--- src/rtl/muldiv_unit.sv ---
// Iterative RV-M multiply/divide engine.
// Multiply retires MUL_STEP multiplier bits per cycle into a 2*XLEN accumulator.
// Divide is restoring and produces one quotient bit per cycle. Both run on
// operand magnitudes. A single FIX cycle then restores the sign and selects the result.
// Divide-by-zero and signed overflow bypass iteration and go straight to DONE.
module muldiv_unit #(
    parameter int XLEN     = 32,
    parameter int MUL_STEP = 1
) (
    input  logic            clk,
    input  logic            rstn,
    input  logic            flush,
    input  logic            req_valid,
    output logic            req_ready,
    input  logic [2:0]      req_op,
    input  logic [XLEN-1:0] req_rs1,
    input  logic [XLEN-1:0] req_rs2,
    output logic            resp_valid,
    input  logic            resp_ready,
    output logic [XLEN-1:0] resp_result,
    output logic            busy
);

    localparam int N_M = XLEN / MUL_STEP;
    localparam int N_D = XLEN;
    localparam int CW  = $clog2(XLEN);

    localparam logic [CW-1:0]   CNT_MUL = CW'(N_M - 1);
    localparam logic [CW-1:0]   CNT_DIV = CW'(N_D - 1);
    localparam logic [XLEN-1:0] MIN_NEG = {1'b1, {(XLEN-1){1'b0}}};

    if ((XLEN < 8) || ((XLEN & (XLEN - 1)) != 0) ||
        !((MUL_STEP == 1) || (MUL_STEP == 2) || (MUL_STEP == 4)) ||
        ((XLEN % MUL_STEP) != 0)) begin : g_param_check
        $error("muldiv_unit: unsupported XLEN/MUL_STEP combination");
    end

    typedef enum logic [2:0] {
        OP_MUL    = 3'b000,
        OP_MULH   = 3'b001,
        OP_MULHSU = 3'b010,
        OP_MULHU  = 3'b011,
        OP_DIV    = 3'b100,
        OP_DIVU   = 3'b101,
        OP_REM    = 3'b110,
        OP_REMU   = 3'b111
    } op_e;

    typedef enum logic [2:0] {
        IDLE,
        MUL,
        DIV,
        FIX,
        DONE
    } state_e;

    // Architectural state
    state_e              state_q;
    op_e                 op_q;
    logic [XLEN-1:0]     a_q;        // multiplicand or divisor magnitude
    logic [2*XLEN-1:0]   acc_q;      // {partial product, multiplier} or {remainder, dividend/quotient}
    logic [CW-1:0]       cnt_q;      // iterations remaining minus one
    logic                neg_q;      // the selected result must be negated in FIX
    logic                resp_valid_q;
    logic [XLEN-1:0]     resp_result_q;

    // Request decode
    op_e                 req_op_e;
    logic                rs1_signed;
    logic                rs2_signed;
    logic                s1;
    logic                s2;
    logic [XLEN-1:0]     mag1;
    logic [XLEN-1:0]     mag2;
    logic                req_neg;
    logic                div_by_zero;
    logic                div_ovf;
    logic                special;
    logic [XLEN-1:0]     special_result;

    // Datapath next values
    logic [MUL_STEP-1:0]      mul_digit;
    logic [XLEN+MUL_STEP-1:0] mul_pp;
    logic [XLEN+MUL_STEP-1:0] mul_sum;
    logic [2*XLEN-1:0]        mul_acc_d;
    logic [XLEN:0]            div_shift;
    logic [XLEN:0]            div_diff;
    logic [2*XLEN-1:0]        div_acc_d;
    logic [2*XLEN-1:0]        prod_fix;
    logic [XLEN-1:0]          quo_fix;
    logic [XLEN-1:0]          rem_fix;
    logic [XLEN-1:0]          fix_result;

    assign req_op_e = op_e'(req_op);

    // Classify the incoming request: operand signedness, magnitudes, result sign, special cases
    always_comb begin
        // NOTE: every signal gets a default first so no path leaves it unassigned (no latch).
        rs1_signed     = 1'b0;
        rs2_signed     = 1'b0;
        special_result = '0;
        case (req_op_e)
            OP_MUL, OP_MULH, OP_DIV, OP_REM: begin
                rs1_signed = 1'b1;
                rs2_signed = 1'b1;
            end
            OP_MULHSU: rs1_signed = 1'b1;
            default:   ;
        endcase

        s1   = rs1_signed & req_rs1[XLEN-1];
        s2   = rs2_signed & req_rs2[XLEN-1];
        mag1 = s1 ? -req_rs1 : req_rs1;
        mag2 = s2 ? -req_rs2 : req_rs2;

        // Remainder follows the dividend; everything else is the XOR of operand signs.
        req_neg = (req_op_e == OP_REM) ? s1 : (s1 ^ s2);

        div_by_zero = req_op[2] && (req_rs2 == '0);
        div_ovf     = ((req_op_e == OP_DIV) || (req_op_e == OP_REM)) &&
                      (req_rs1 == MIN_NEG) && (req_rs2 == '1);
        special     = div_by_zero || div_ovf;

        if (div_by_zero) begin
            special_result = req_op[1] ? req_rs1 : '1;
        end else if (div_ovf) begin
            special_result = req_op[1] ? '0 : req_rs1;
        end
    end

    // One multiply step, one restoring-divide step, and the sign fix / result select
    always_comb begin
        mul_digit = acc_q[MUL_STEP-1:0];
        mul_pp    = {{MUL_STEP{1'b0}}, a_q} * {{XLEN{1'b0}}, mul_digit};
        mul_sum   = {{MUL_STEP{1'b0}}, acc_q[2*XLEN-1:XLEN]} + mul_pp;
        mul_acc_d = {mul_sum, acc_q[XLEN-1:MUL_STEP]};

        div_shift = {acc_q[2*XLEN-1:XLEN], acc_q[XLEN-1]};
        div_diff  = div_shift - {1'b0, a_q};
        if (!div_diff[XLEN]) begin
            div_acc_d = {div_diff[XLEN-1:0], acc_q[XLEN-2:0], 1'b1};
        end else begin
            div_acc_d = {div_shift[XLEN-1:0], acc_q[XLEN-2:0], 1'b0};
        end

        prod_fix = neg_q ? -acc_q : acc_q;
        quo_fix  = neg_q ? -acc_q[XLEN-1:0] : acc_q[XLEN-1:0];
        rem_fix  = neg_q ? -acc_q[2*XLEN-1:XLEN] : acc_q[2*XLEN-1:XLEN];

        case (op_q)
            OP_MUL:                     fix_result = prod_fix[XLEN-1:0];
            OP_MULH, OP_MULHSU, OP_MULHU: fix_result = prod_fix[2*XLEN-1:XLEN];
            OP_DIV, OP_DIVU:            fix_result = quo_fix;
            default:                    fix_result = rem_fix;
        endcase
    end

    // Control FSM and datapath registers
    always_ff @(posedge clk) begin
        // NOTE: reset is synchronous and clears every register, datapath included, so a
        // reset taken mid-iteration leaves no stale operand or partial result behind.
        if (!rstn) begin
            state_q       <= IDLE;
            op_q          <= OP_MUL;
            a_q           <= '0;
            acc_q         <= '0;
            cnt_q         <= '0;
            neg_q         <= 1'b0;
            resp_valid_q  <= 1'b0;
            resp_result_q <= '0;
        end else if (flush) begin
            // NOTE: non-blocking assignments throughout: every register updates from the
            // pre-edge values, independent of statement order.
            state_q      <= IDLE;
            resp_valid_q <= 1'b0;
        end else begin
            case (state_q)
                IDLE: begin
                    if (req_valid) begin
                        op_q  <= req_op_e;
                        neg_q <= req_neg;
                        if (special) begin
                            resp_result_q <= special_result;
                            state_q       <= DONE;
                        end else if (req_op[2]) begin
                            a_q     <= mag2;
                            acc_q   <= {{XLEN{1'b0}}, mag1};
                            cnt_q   <= CNT_DIV;
                            state_q <= DIV;
                        end else begin
                            a_q     <= mag1;
                            acc_q   <= {{XLEN{1'b0}}, mag2};
                            cnt_q   <= CNT_MUL;
                            state_q <= MUL;
                        end
                    end
                end
                MUL: begin
                    acc_q <= mul_acc_d;
                    if (cnt_q == '0) begin
                        state_q <= FIX;
                    end else begin
                        cnt_q <= cnt_q - CW'(1);
                    end
                end
                DIV: begin
                    acc_q <= div_acc_d;
                    if (cnt_q == '0) begin
                        state_q <= FIX;
                    end else begin
                        cnt_q <= cnt_q - CW'(1);
                    end
                end
                FIX: begin
                    resp_result_q <= fix_result;
                    state_q       <= DONE;
                end
                DONE: begin
                    if (resp_valid_q && resp_ready) begin
                        resp_valid_q <= 1'b0;
                        state_q      <= IDLE;
                    end else begin
                        resp_valid_q <= 1'b1;
                    end
                end
                default: state_q <= IDLE;
            endcase
        end
    end

    assign req_ready   = (state_q == IDLE);
    assign busy        = (state_q != IDLE);
    assign resp_valid  = resp_valid_q;
    assign resp_result = resp_result_q;

endmodule

--- config.mk ---
export PLATFORM = ihp-sg13g2
export DESIGN_NAME = muldiv_unit
export DESIGN_NICKNAME = d
export VERILOG_FILES = /design/src/rtl/muldiv_unit.sv
export SDC_FILE = /design/constraint.sdc
export NUM_CORES = 1
export LEC_CHECK = 0
export BUFFER_PORTS_ARGS = -buffer_cell sg13g2_buf_2
export CAP_MARGIN = 5
export CORE_MARGIN = 20
export CORE_UTILIZATION = 30
export CTS_BUF_LIST = sg13g2_buf_8
export DETAILED_ROUTE_END_ITERATION = 8
export SLEW_MARGIN = 25
export SYNTH_ARGS = -nofsm -noshare
export SYNTH_HDL_FRONTEND = slang
export SYNTH_SLANG_ARGS = --single-unit
--- constraint.sdc ---
create_clock -name clk -period 2.4 [get_ports clk]
set_input_delay 0 -clock clk [delete_from_list [all_inputs] [get_ports clk]]
set_output_delay 0 -clock clk [all_outputs]
set_load 0.05 [all_outputs]
==> run summary, run 1 <==
status -> finished with violations
failing checks -> max-fanout violations, negative setup slack
DIE AREA -> 0.1262 mm²
gpl congestion -> 0.5539
pin slew with the least headroom to its limit -> 0.2830 ns
Int Pwr -> 6.325 mW
r2r worst-path depth -> 19
ant diodes -> 0
skew final -> 0.01427 ns
DP Worst Slack -> -0.3753 ns
first-pass GRT wire length -> 127,700 µm
dpl cell area -> 0.03332 mm²
Initial DRC Count -> 1,130
detailed-route via count -> 19,365
Num CTS Buffers -> 49
share of cells above drive strength 1 -> 11.59%
P_sw -> 2.848 mW
worst hold path type -> primary input to register
Clock power frac -> 26.0%
Total Wirelength -> 84,570 µm
Clock H-tree levels -> 5
P per Cell Area -> 257.1 mW/mm²
Post-Syn Area -> 0.02981 mm²
die width -> 355.2 µm
fin cells -> 3,141
Die Height -> 355.2 µm
Tapcell Cnt -> 0
initial antenna violation count -> 0
most common cell after layout, fill and taps aside -> buf_1
WL per Instance -> 26.92 µm
Nets -> 3,201
vias in the first global route -> 18,795
Slew HR -> 88.71%
PnR worst setup slack -> -0.1933 ns
Comb power frac -> 35.2%
Synth Register Bits -> 141
CTS Sinks -> 141
Final setup viols -> 33
IO buf count -> 106
Reg clk slew, reported paths -> 0.03 ns
Final Hold Fails -> 0
largest net degree at the start of global routing -> 17
period utilization -> 108.1%
Area Growth Syn to Fin -> 19.73%
hold path start -> req_rs1[18]
CTS root buffer -> buf_8
post-DP HPWL -> 69,160 µm
Overflow after GRT -> 0
RSZ-0062 raised after global routing -> true
Critical Path RT -> 2.60 ns
CTS tree -> built
worst-path maximum fanout -> 8
Mapped Avg Cell Area -> 11.65 µm²
cells after synthesis -> 2,560
part of the power in registers -> 38.8%
total track usage -> 8.554%
Synth Warn # -> 1
Pins Over Slew Limit -> 0
Placed Instances -> 2,988
critical path class -> register to register
max-fanout violation count -> 1
final core occ -> 36.57%
WHS Path Cells -> 5
Core Region -> 0.09760 mm²
crit start category -> register
highest clock rate -> 0.3856 GHz
vias per cell -> 6.165
CTS Buffer Depth -> 3
post-route ant nets -> 0
reg2reg start -> acc_q[45]
DRC violations left -> 0
Yosys cell types -> 38
most frequent cells in the layout -> 500 x buf_1, 296 x nor2_1, 286 x o21ai_1
sequential fraction of the synthesis area -> 23.17%
sw frac -> 31.03%
Filler cells -> 6,614
# IOs -> 107
Setup crit end kind -> register
final instance area -> 0.03570 mm²
CP Data Arrival Time -> 2.79 ns
flop2flop setup slack -> -0.19 ns
hold path endpoint -> acc_q[18]
Tmin final -> 2.593 ns
Pleak -> 3989 nW
TNS Setup -> -4.808 ns
RR Endpoint -> acc_q[46]
max cap viols -> 0
DRT Pass-1 Iters -> 5
Peak supply drop -> 10.68 mV
Initial Utilization -> 30.55%
insertion delay to the later sink of the worst-skew pair -> 0.32 ns
num rows -> 82
[sequential cells by signal, indices dropped and copies added (netlist names)]
signal	flops
acc_q	64
op_q	3
resp_result	32
cnt_q	5
a_q	32
state_q	3
neg_q	1
resp_valid	1
[power by group through the flow]
stage               logic (mW)  clock network [mW]  registers [mW]
floorplan                 2.22                   0            3.46
global placement          2.92                   0            3.57
detailed placement        2.93                   0            3.58
CTS                       3.06                2.40            3.56
global route              3.52                2.52            3.58
finish                    3.23                2.39            3.56
[synth_stat cells (all sizes together)]
cell | count | area share [%]
nand4 | 26 | 0.95
nand3b | 10 | 0.43
or2 | 34 | 1.0
dfrbpq | 141 | 23
buf | 361 | 10
tiehi | 1 | 0.024
nand2 | 208 | 5.1
or4 | 14 | 0.68
a21oi | 276 | 8.4
xnor2 | 154 | 7.5
nor4 | 25 | 1.1
nand3 | 68 | 2.1
and3 | 20 | 0.85
a22oi | 107 | 3.9
mux2 | 8 | 0.49
nor2 | 323 | 7.9
xor2 | 69 | 3.4
nand2b | 81 | 2.5
or3 | 11 | 0.47
nor3 | 91 | 2.9
and2 | 48 | 1.5
nor2b | 46 | 1.4
a221oi | 51 | 2.5
inv | 66 | 1.2
a21o | 27 | 1.2
and4 | 8 | 0.40
o21ai | 286 | 8.7
[worst max path at each step]
stage | start | end | slack (ns) | cells past startpoint
2_1_floorplan | acc_q[46] | acc_q[46] | -0.16 | 20
3_3_place_gp | a_q[0] | acc_q[0] | -0.30 | 16
3_5_place_dp | a_q[0] | acc_q[0] | -0.38 | 16
4_1_cts | acc_q[36] | acc_q[0] | -0.1 | 19
5_1_grt | acc_q[33] | acc_q[62] | -0.38 | 18
6_report | acc_q[45] | acc_q[46] | -0.19 | 19
[cells by family (layout without fill, tap and decap cells)]
group	count (synthesis)	after routing	share of synthesized area (%)
compound gates	747	747	24.65
xor+xnor	223	223	10.86
buf+inv	427	868	11.63
flops	141	141	23.17
mux	8	8	0.4869
other cells	1	141	0.02435
simple gates	1013	1013	29.18
[per-stage QoR]
stage	hold slack, ns	power (mW)
after floorplan	0.1506	5.678
after global placement	0.2506	6.492
after detailed placement	0.2483	6.506
after CTS	0.001480	9.017
after global routing	0.01464	9.621
final	0.05295	9.177
[cell type report]
cell class                      instances  area, µm²  share of cell area (%)
Multi-Input combinational cell       1991      19690                   55.15
Timing Repair Buffer                  739       6459                   18.09
Clock inverter                         14      76.20                  0.2135
Clock buffer                           49       1156                   3.238
Sequential cell                       141       6935                   19.43
Inverter                               66      361.1                   1.011
Tie cell                              141       1023                   2.867
[critical path, stage by stage, from the launching register on]
cell      delay, ns
dfrbpq_2       0.20
nand2b_1       0.10
and4_2         0.12
a221oi_1       0.16
buf_1          0.11
buf_2          0.08
o21ai_1        0.11
nor4_2         0.16
a22oi_1        0.08
buf_2          0.10
and4_1         0.11
or4_1          0.23
a21o_1         0.15
nor4_2         0.19
buf_8          0.15
buf_16         0.09
nor2_2         0.03
xor2_1         0.10
a221oi_1       0.16
nor2_1         0.05
[metal layers]
metal	vias to the layer above	track usage (%)	wire (µm)
Metal1	9788	-	-
Metal2	8808	19.76	39590
Metal3	760	14.54	39460
Metal4	9	0.4393	5498
Metal5	-	0	19
[repair_timing]
item	CTS	global route
setup buffers	54	35
hold endpoints to repair	10	0
endpoints found under the setup margin	33	64
hold buffers	10	0
gates cloned	0	0
gates resized for setup	42	35
pin swaps	67	65
Note: power is estimated with default switching activity, not from simulation.
==> run 2: changes to the inputs <==
- SKIP_LAST_GASP: not set -> 1
==> run 2 against run 1 <==
Effect of this change:
- clock-buffer cell count unchanged
- design area about the same
- die area unchanged
- routed wire length increased by 0.17%
- the flow still finishes with violations (max-fanout violations, negative setup slack)
- sequential share of layout area about the same
- critical path depth decreased by 1
- clock power about the same
- sequential cell count unchanged
- sequential power about the same
- register-to-register slack about the same
- critical endpoint unchanged
==> run summary, run 2 (synthesized netlist as in run 1, its figures left out) <==
status -> finished with violations
failing checks -> max-fanout violations, negative setup slack
period utilization -> 108.0%
Comb power frac -> 35.2%
CTS Sinks -> 141
crit path from -> acc_q[45]
die width -> 355.2 µm
vias in the first global route -> 18,795
first-pass GRT wire length -> 127,700 µm
flop2flop setup slack -> -0.19 ns
worst hold path type -> primary input to register
largest net degree at the start of global routing -> 17
Area Growth Syn to Fin -> 19.68%
most common cell after layout, fill and taps aside -> buf_1
DRT Pass-1 Iters -> 5
Clock power frac -> 26.0%
WL per Instance -> 26.97 µm
Nets -> 3,201
part of the power in registers -> 38.8%
Pleak -> 3990 nW
DRC violations left -> 0
pin slew with the least headroom to its limit -> 0.2916 ns
P_sw -> 2.845 mW
highest clock rate -> 0.3859 GHz
Setup crit end kind -> register
CP Data Arrival Time -> 2.79 ns
num rows -> 82
gpl congestion -> 0.5539
vias per cell -> 6.178
insertion delay to the later sink of the worst-skew pair -> 0.32 ns
register area -> 0.006935 mm²
share of cells above drive strength 1 -> 11.59%
total track usage -> 8.554%
Final setup viols -> 33
RR Endpoint -> acc_q[46]
worst-path maximum fanout -> 8
crit start category -> register
Setup crit end -> acc_q[46]
Reg clk slew, reported paths -> 0.03 ns
Clock H-tree levels -> 5
most frequent cells in the layout -> 500 x buf_1, 296 x nor2_1, 286 x o21ai_1
# IOs -> 107
final instance area -> 0.03568 mm²
Largest Register -> acc_q
max reg flops -> 64
RSZ-0062 raised after global routing -> true
CTS root buffer -> buf_8
post-route ant nets -> 0
Critical Path RT -> 2.60 ns
skew final -> 0.01461 ns
TNS Setup -> -4.743 ns
Peak supply drop -> 10.66 mV
Pins Over Slew Limit -> 0
Tmin final -> 2.591 ns
post-DP HPWL -> 69,160 µm
Num CTS Buffers -> 49
Initial Utilization -> 30.55%
Int Pwr -> 6.324 mW
Die Height -> 355.2 µm
sw frac -> 31.01%
Final Hold Fails -> 0
initial antenna violation count -> 0
detailed-route via count -> 19,405
reg2reg start -> acc_q[45]
Overflow after GRT -> 0
Filler cells -> 6,615
Slew HR -> 88.37%
P per Cell Area -> 257.1 mW/mm²
dpl cell area -> 0.03332 mm²
Total Wirelength -> 84,710 µm
IO buf count -> 106
Initial DRC Count -> 1,220
ant diodes -> 0
critical path class -> register to register
max cap viols -> 0
Core Region -> 0.09760 mm²
max-fanout violation count -> 1
multi-input logic area -> 0.01969 mm²
CTS tree -> built
PnR worst setup slack -> -0.1913 ns
Tapcell Cnt -> 0
DIE AREA -> 0.1262 mm²
CTS Buffer Depth -> 3
r2r worst-path depth -> 18
## run 2: cell types whose count changed in the layout (fill, tap and decap cells not counted)
cell / change
buf_8: -1
buf_2: +1
## run 2: worst max-delay path, stage by stage (launching register included)
cell and delay, ns:
dfrbpq_2 0.20, nand2b_1 0.10, and4_2 0.12, a221oi_1 0.16, buf_1 0.12, nand4_1 0.10
o21ai_1 0.11, buf_2 0.11, nand3_1 0.15, and4_1 0.16, or4_1 0.23, a21o_1 0.15
nor4_2 0.19, buf_8 0.15, buf_16 0.09, nor2_2 0.03, xor2_1 0.10, a221oi_1 0.16
nor2_1 0.05
## run 2: timing repair
| item | 4_1_cts | 5_1_grt |
|---|---|---|
| hold buffers | 10 | 0 |
| setup endpoints to repair | 33 | 64 |
| pin swaps | 67 | 65 |
| gates resized for setup | 42 | 34 |
| hold endpoints to repair | 10 | 0 |
| setup buffers | 54 | 35 |
## run 2: metal layers
layer	part of all wire, %	routed length (µm)	global-route usage, %	vias up
Metal3	46	39390	14.54	756
Metal5	0.11	97	0	-
Metal4	6.5	5541	0.4393	14
Metal2	47	39690	19.76	8842
Metal1	-	-	-	9793
## run 2: cell type report
cell class	instances	share of cell area, %
multi-input cells	1991	55.17
repair buffers	739	18.06
tie cells	141	2.868
flip-flops and latches	141	19.43
inverters	66	1.012
clock inverters	14	0.2136
clock buffers	49	3.239
## run 2: worst min-delay path by stage
stage | start | slack [ns] | depth (start not counted) | to
2_1_floorplan | rstn | 0.15 | 4 | acc_q[47]
3_3_place_gp | req_valid | 0.25 | 3 | state_q[2]
4_1_cts | req_rs1[13] | 0.001 | 5 | resp_result[13]
3_5_place_dp | req_valid | 0.25 | 3 | state_q[2]
5_1_grt | req_rs1[13] | 0.01 | 5 | resp_result[13]
6_report | req_rs1[18] | 0.06 | 5 | acc_q[18]
## run 2: metrics by stage
| step | power (mW) | hold WS, ns | setup WS [ns] | instances | utilization, % |
|---|---|---|---|---|---|
| 2_1_floorplan | 5.678 | 0.1506 | -0.1567 | 2700 | - |
| 3_3_place_gp | 6.492 | 0.2506 | -0.2957 | 2988 | 34.14 |
| 3_5_place_dp | 6.506 | 0.2483 | -0.3753 | 2988 | 34.14 |
| 4_1_cts | 9.017 | 0.001480 | -0.09657 | 3113 | 36.16 |
| 5_1_grt | 9.619 | 0.01464 | -0.4022 | 3141 | 36.56 |
| 6_report | 9.173 | 0.05527 | -0.1913 | 3141 | 36.56 |
## run 2: power by group through the flow
stage                     combinational [mW]  sequential [mW]  clock, mW
after floorplan                         2.22             3.46          0
after global placement                  2.92             3.57          0
after detailed placement                2.93             3.58          0
after global routing                    3.52             3.58       2.52
final                                   3.23             3.56       2.38
after CTS                               3.06             3.56       2.40
==> run 3: changes to the inputs <==
- TNS_END_PERCENT: not set -> 100
- clock period: 2.4 -> 3.1 ns (I/O delays scaled with it)
==> run 3 against run 2 <==
Effect of this change:
- the run ends with max-fanout violations unresolved
- worst setup slack better by 0.44 ns
- via count is 6.0% lower
- total power shrank 28%
- worst hold slack better by 0.014 ns
- critical endpoint is now resp_result[30]
- largest cell class unchanged
- largest power group unchanged
- highest routed layer unchanged
==> run summary, run 3 (synthesized netlist as in run 1, its figures left out) <==
Setup crit end kind -> register
Initial Utilization -> 30.55%
num rows -> 82
P per Cell Area -> 206.6 mW/mm²
RSZ-0062 raised after global routing -> false
most common cell after layout, fill and taps aside -> nor2_1
multi-input logic area -> 0.01944 mm²
post-DP HPWL -> 66,860 µm
max-fanout violation count -> 1
final instance area -> 0.03216 mm²
first-pass GRT wire length -> 122,100 µm
Placed Instances -> 2,717
Overflow after GRT -> 0
worst-path maximum fanout -> 8
fin cells -> 2,795
# IOs -> 107
Tmin final -> 2.855 ns
dpl cell area -> 0.03073 mm²
Pleak -> 4176 nW
register area -> 0.006907 mm²
Largest Register -> acc_q
max cap viols -> 0
detailed-route via count -> 18,250
Num CTS Buffers -> 49
vias in the first global route -> 17,639
insertion delay to the later sink of the worst-skew pair -> 0.32 ns
die width -> 355.2 µm
CP max-delay cell -> nand4_1
r2r worst-path depth -> 15
highest clock rate -> 0.3502 GHz
DRT Pass-1 Iters -> 5
CTS Sinks -> 141
Levels on crit path -> 15
period utilization -> 92.11%
CTS root buffer -> buf_8
Critical Path RT -> 3.30 ns
initial antenna violation count -> 0
vias per cell -> 6.530
max reg flops -> 64
Tapcell Cnt -> 0
skew final -> 0.008487 ns
WL Metal2 -> 36,980 µm
failing checks -> max-fanout violations
Reg clk slew, reported paths -> 0.03 ns
Pins Over Slew Limit -> 0
gpl congestion -> 0.5444
WL per Instance -> 28.97 µm
Total Wirelength -> 80,970 µm
Core Region -> 0.09760 mm²
Filler cells -> 6,737
Slew HR -> 78.36%
pin slew with the least headroom to its limit -> 0.5426 ns
crit start category -> register
routed wl Metal4 -> 4673 µm
Final Hold Fails -> 0
Die Height -> 355.2 µm
IO buf count -> 106
TNS Setup -> 0 ns
delay-heaviest family, CP -> simple AND/OR/NAND/NOR gates
DRC violations left -> 0
WHS Path Cells -> 5
status -> finished with violations
CTS tree -> built
CP Data Arrival Time -> 3.05 ns
Clock H-tree levels -> 5
post-route ant nets -> 0
most frequent cells in the layout -> 319 x nor2_1, 286 x o21ai_1, 275 x a21oi_1
Buf+Inv Stages, Crit Path -> 1
largest stage delay on the critical path -> 0.32 ns
Initial DRC Count -> 1,255
total track usage -> 8.207%
DIE AREA -> 0.1262 mm²
CTS Buffer Depth -> 3
Metal3 routed WL -> 39,260 µm
Peak supply drop -> 5.570 mV
share of cells above drive strength 1 -> 7.013%
critical path class -> register to register
Final setup viols -> 0
ant diodes -> 0
largest net degree at the start of global routing -> 17
worst path cell trace -> buf_1 -> nor3_1 -> and2_1 -> nand3_1 -> or3_1 -> nor3_2 -> nand2_1 -> nor3_1 -> nand4_1 -> o21ai_1 -> a221oi_1 -> a221oi_1 -> nor2_1 -> a21oi_1 -> nor2_1
Area Growth Syn to Fin -> 7.881%
worst hold path type -> primary input to register
Nets -> 2,856
==> run 3: cell count changes in the layout (fill, tap and decap cells not counted), moves of 19 or more <==
cell,previous run,this run
buf_8,70,51
nor2_2,27,4
nor2_1,296,319
buf_1,500,258
buf_4,23,3
buf_2,181,123
==> run 3: what timing repair did <==
item,4_1_cts,5_1_grt
gates resized for setup,0,2
hold buffers,8,0
endpoints found under the setup margin,0,17
setup buffers,0,8
endpoints found under the hold margin,9,0
==> run 3: where the power goes <==
part           total, mW  internal, mW  switching [mW]
sequential          2.78          2.64           0.141
clock               1.82          1.17           0.643
combinational       2.05         0.782            1.27
==> run 3: worst paths after layout <==
kind / startpoint / end / slack (ns)
hold / removal: req_rs1[0] / a_q[0] / 0.07
setup / recovery: acc_q[37] / resp_result[30] / 0.24
hold reg to reg: resp_result[27] / resp_result[27] / 0.31
setup reg to reg: acc_q[37] / resp_result[30] / 0.24
==> run 3: tightest hold or removal path, cell delays in order <==
cell	delay, ns
buf_2	0.10
a21oi_1	0.12
nor2_1	0.05
a21oi_1	0.05
nor2_1	0.03
==> run 3: cell type report <==
type,instances,area share (%)
clock buffers,49,3.593
tie cells,141,3.182
inverters,66,1.123
multi-input cells,1991,60.43
flip-flops and latches,141,21.48
clock inverters,13,0.2200
repair buffers,394,9.979
==> run 3: through the flow <==
| step | total power, mW | hold slack, ns | utilization, % | setup slack [ns] |
|---|---|---|---|---|
| floorplan | 4.355 | 0.1506 | - | 0.5414 |
| global placement | 4.772 | 0.2535 | 31.49 | 0.1646 |
| detailed placement | 4.781 | 0.2530 | 31.49 | 0.1774 |
| CTS | 6.602 | 0.002945 | 32.88 | 0.1545 |
| global route | 6.976 | 0.01253 | 32.95 | 0.01658 |
| finish | 6.646 | 0.06885 | 32.95 | 0.2446 |
==> run 3: layer usage <==
| metal | part of all wire (%) | GRT usage (%) | up-vias |
|---|---|---|---|
| Metal5 | 0.064 | 0 | - |
| Metal1 | - | - | 9096 |
| Metal4 | 5.8 | 0.2463 | 9 |
| Metal2 | 46 | 18.56 | 8448 |
| Metal3 | 48 | 14.41 | 697 |
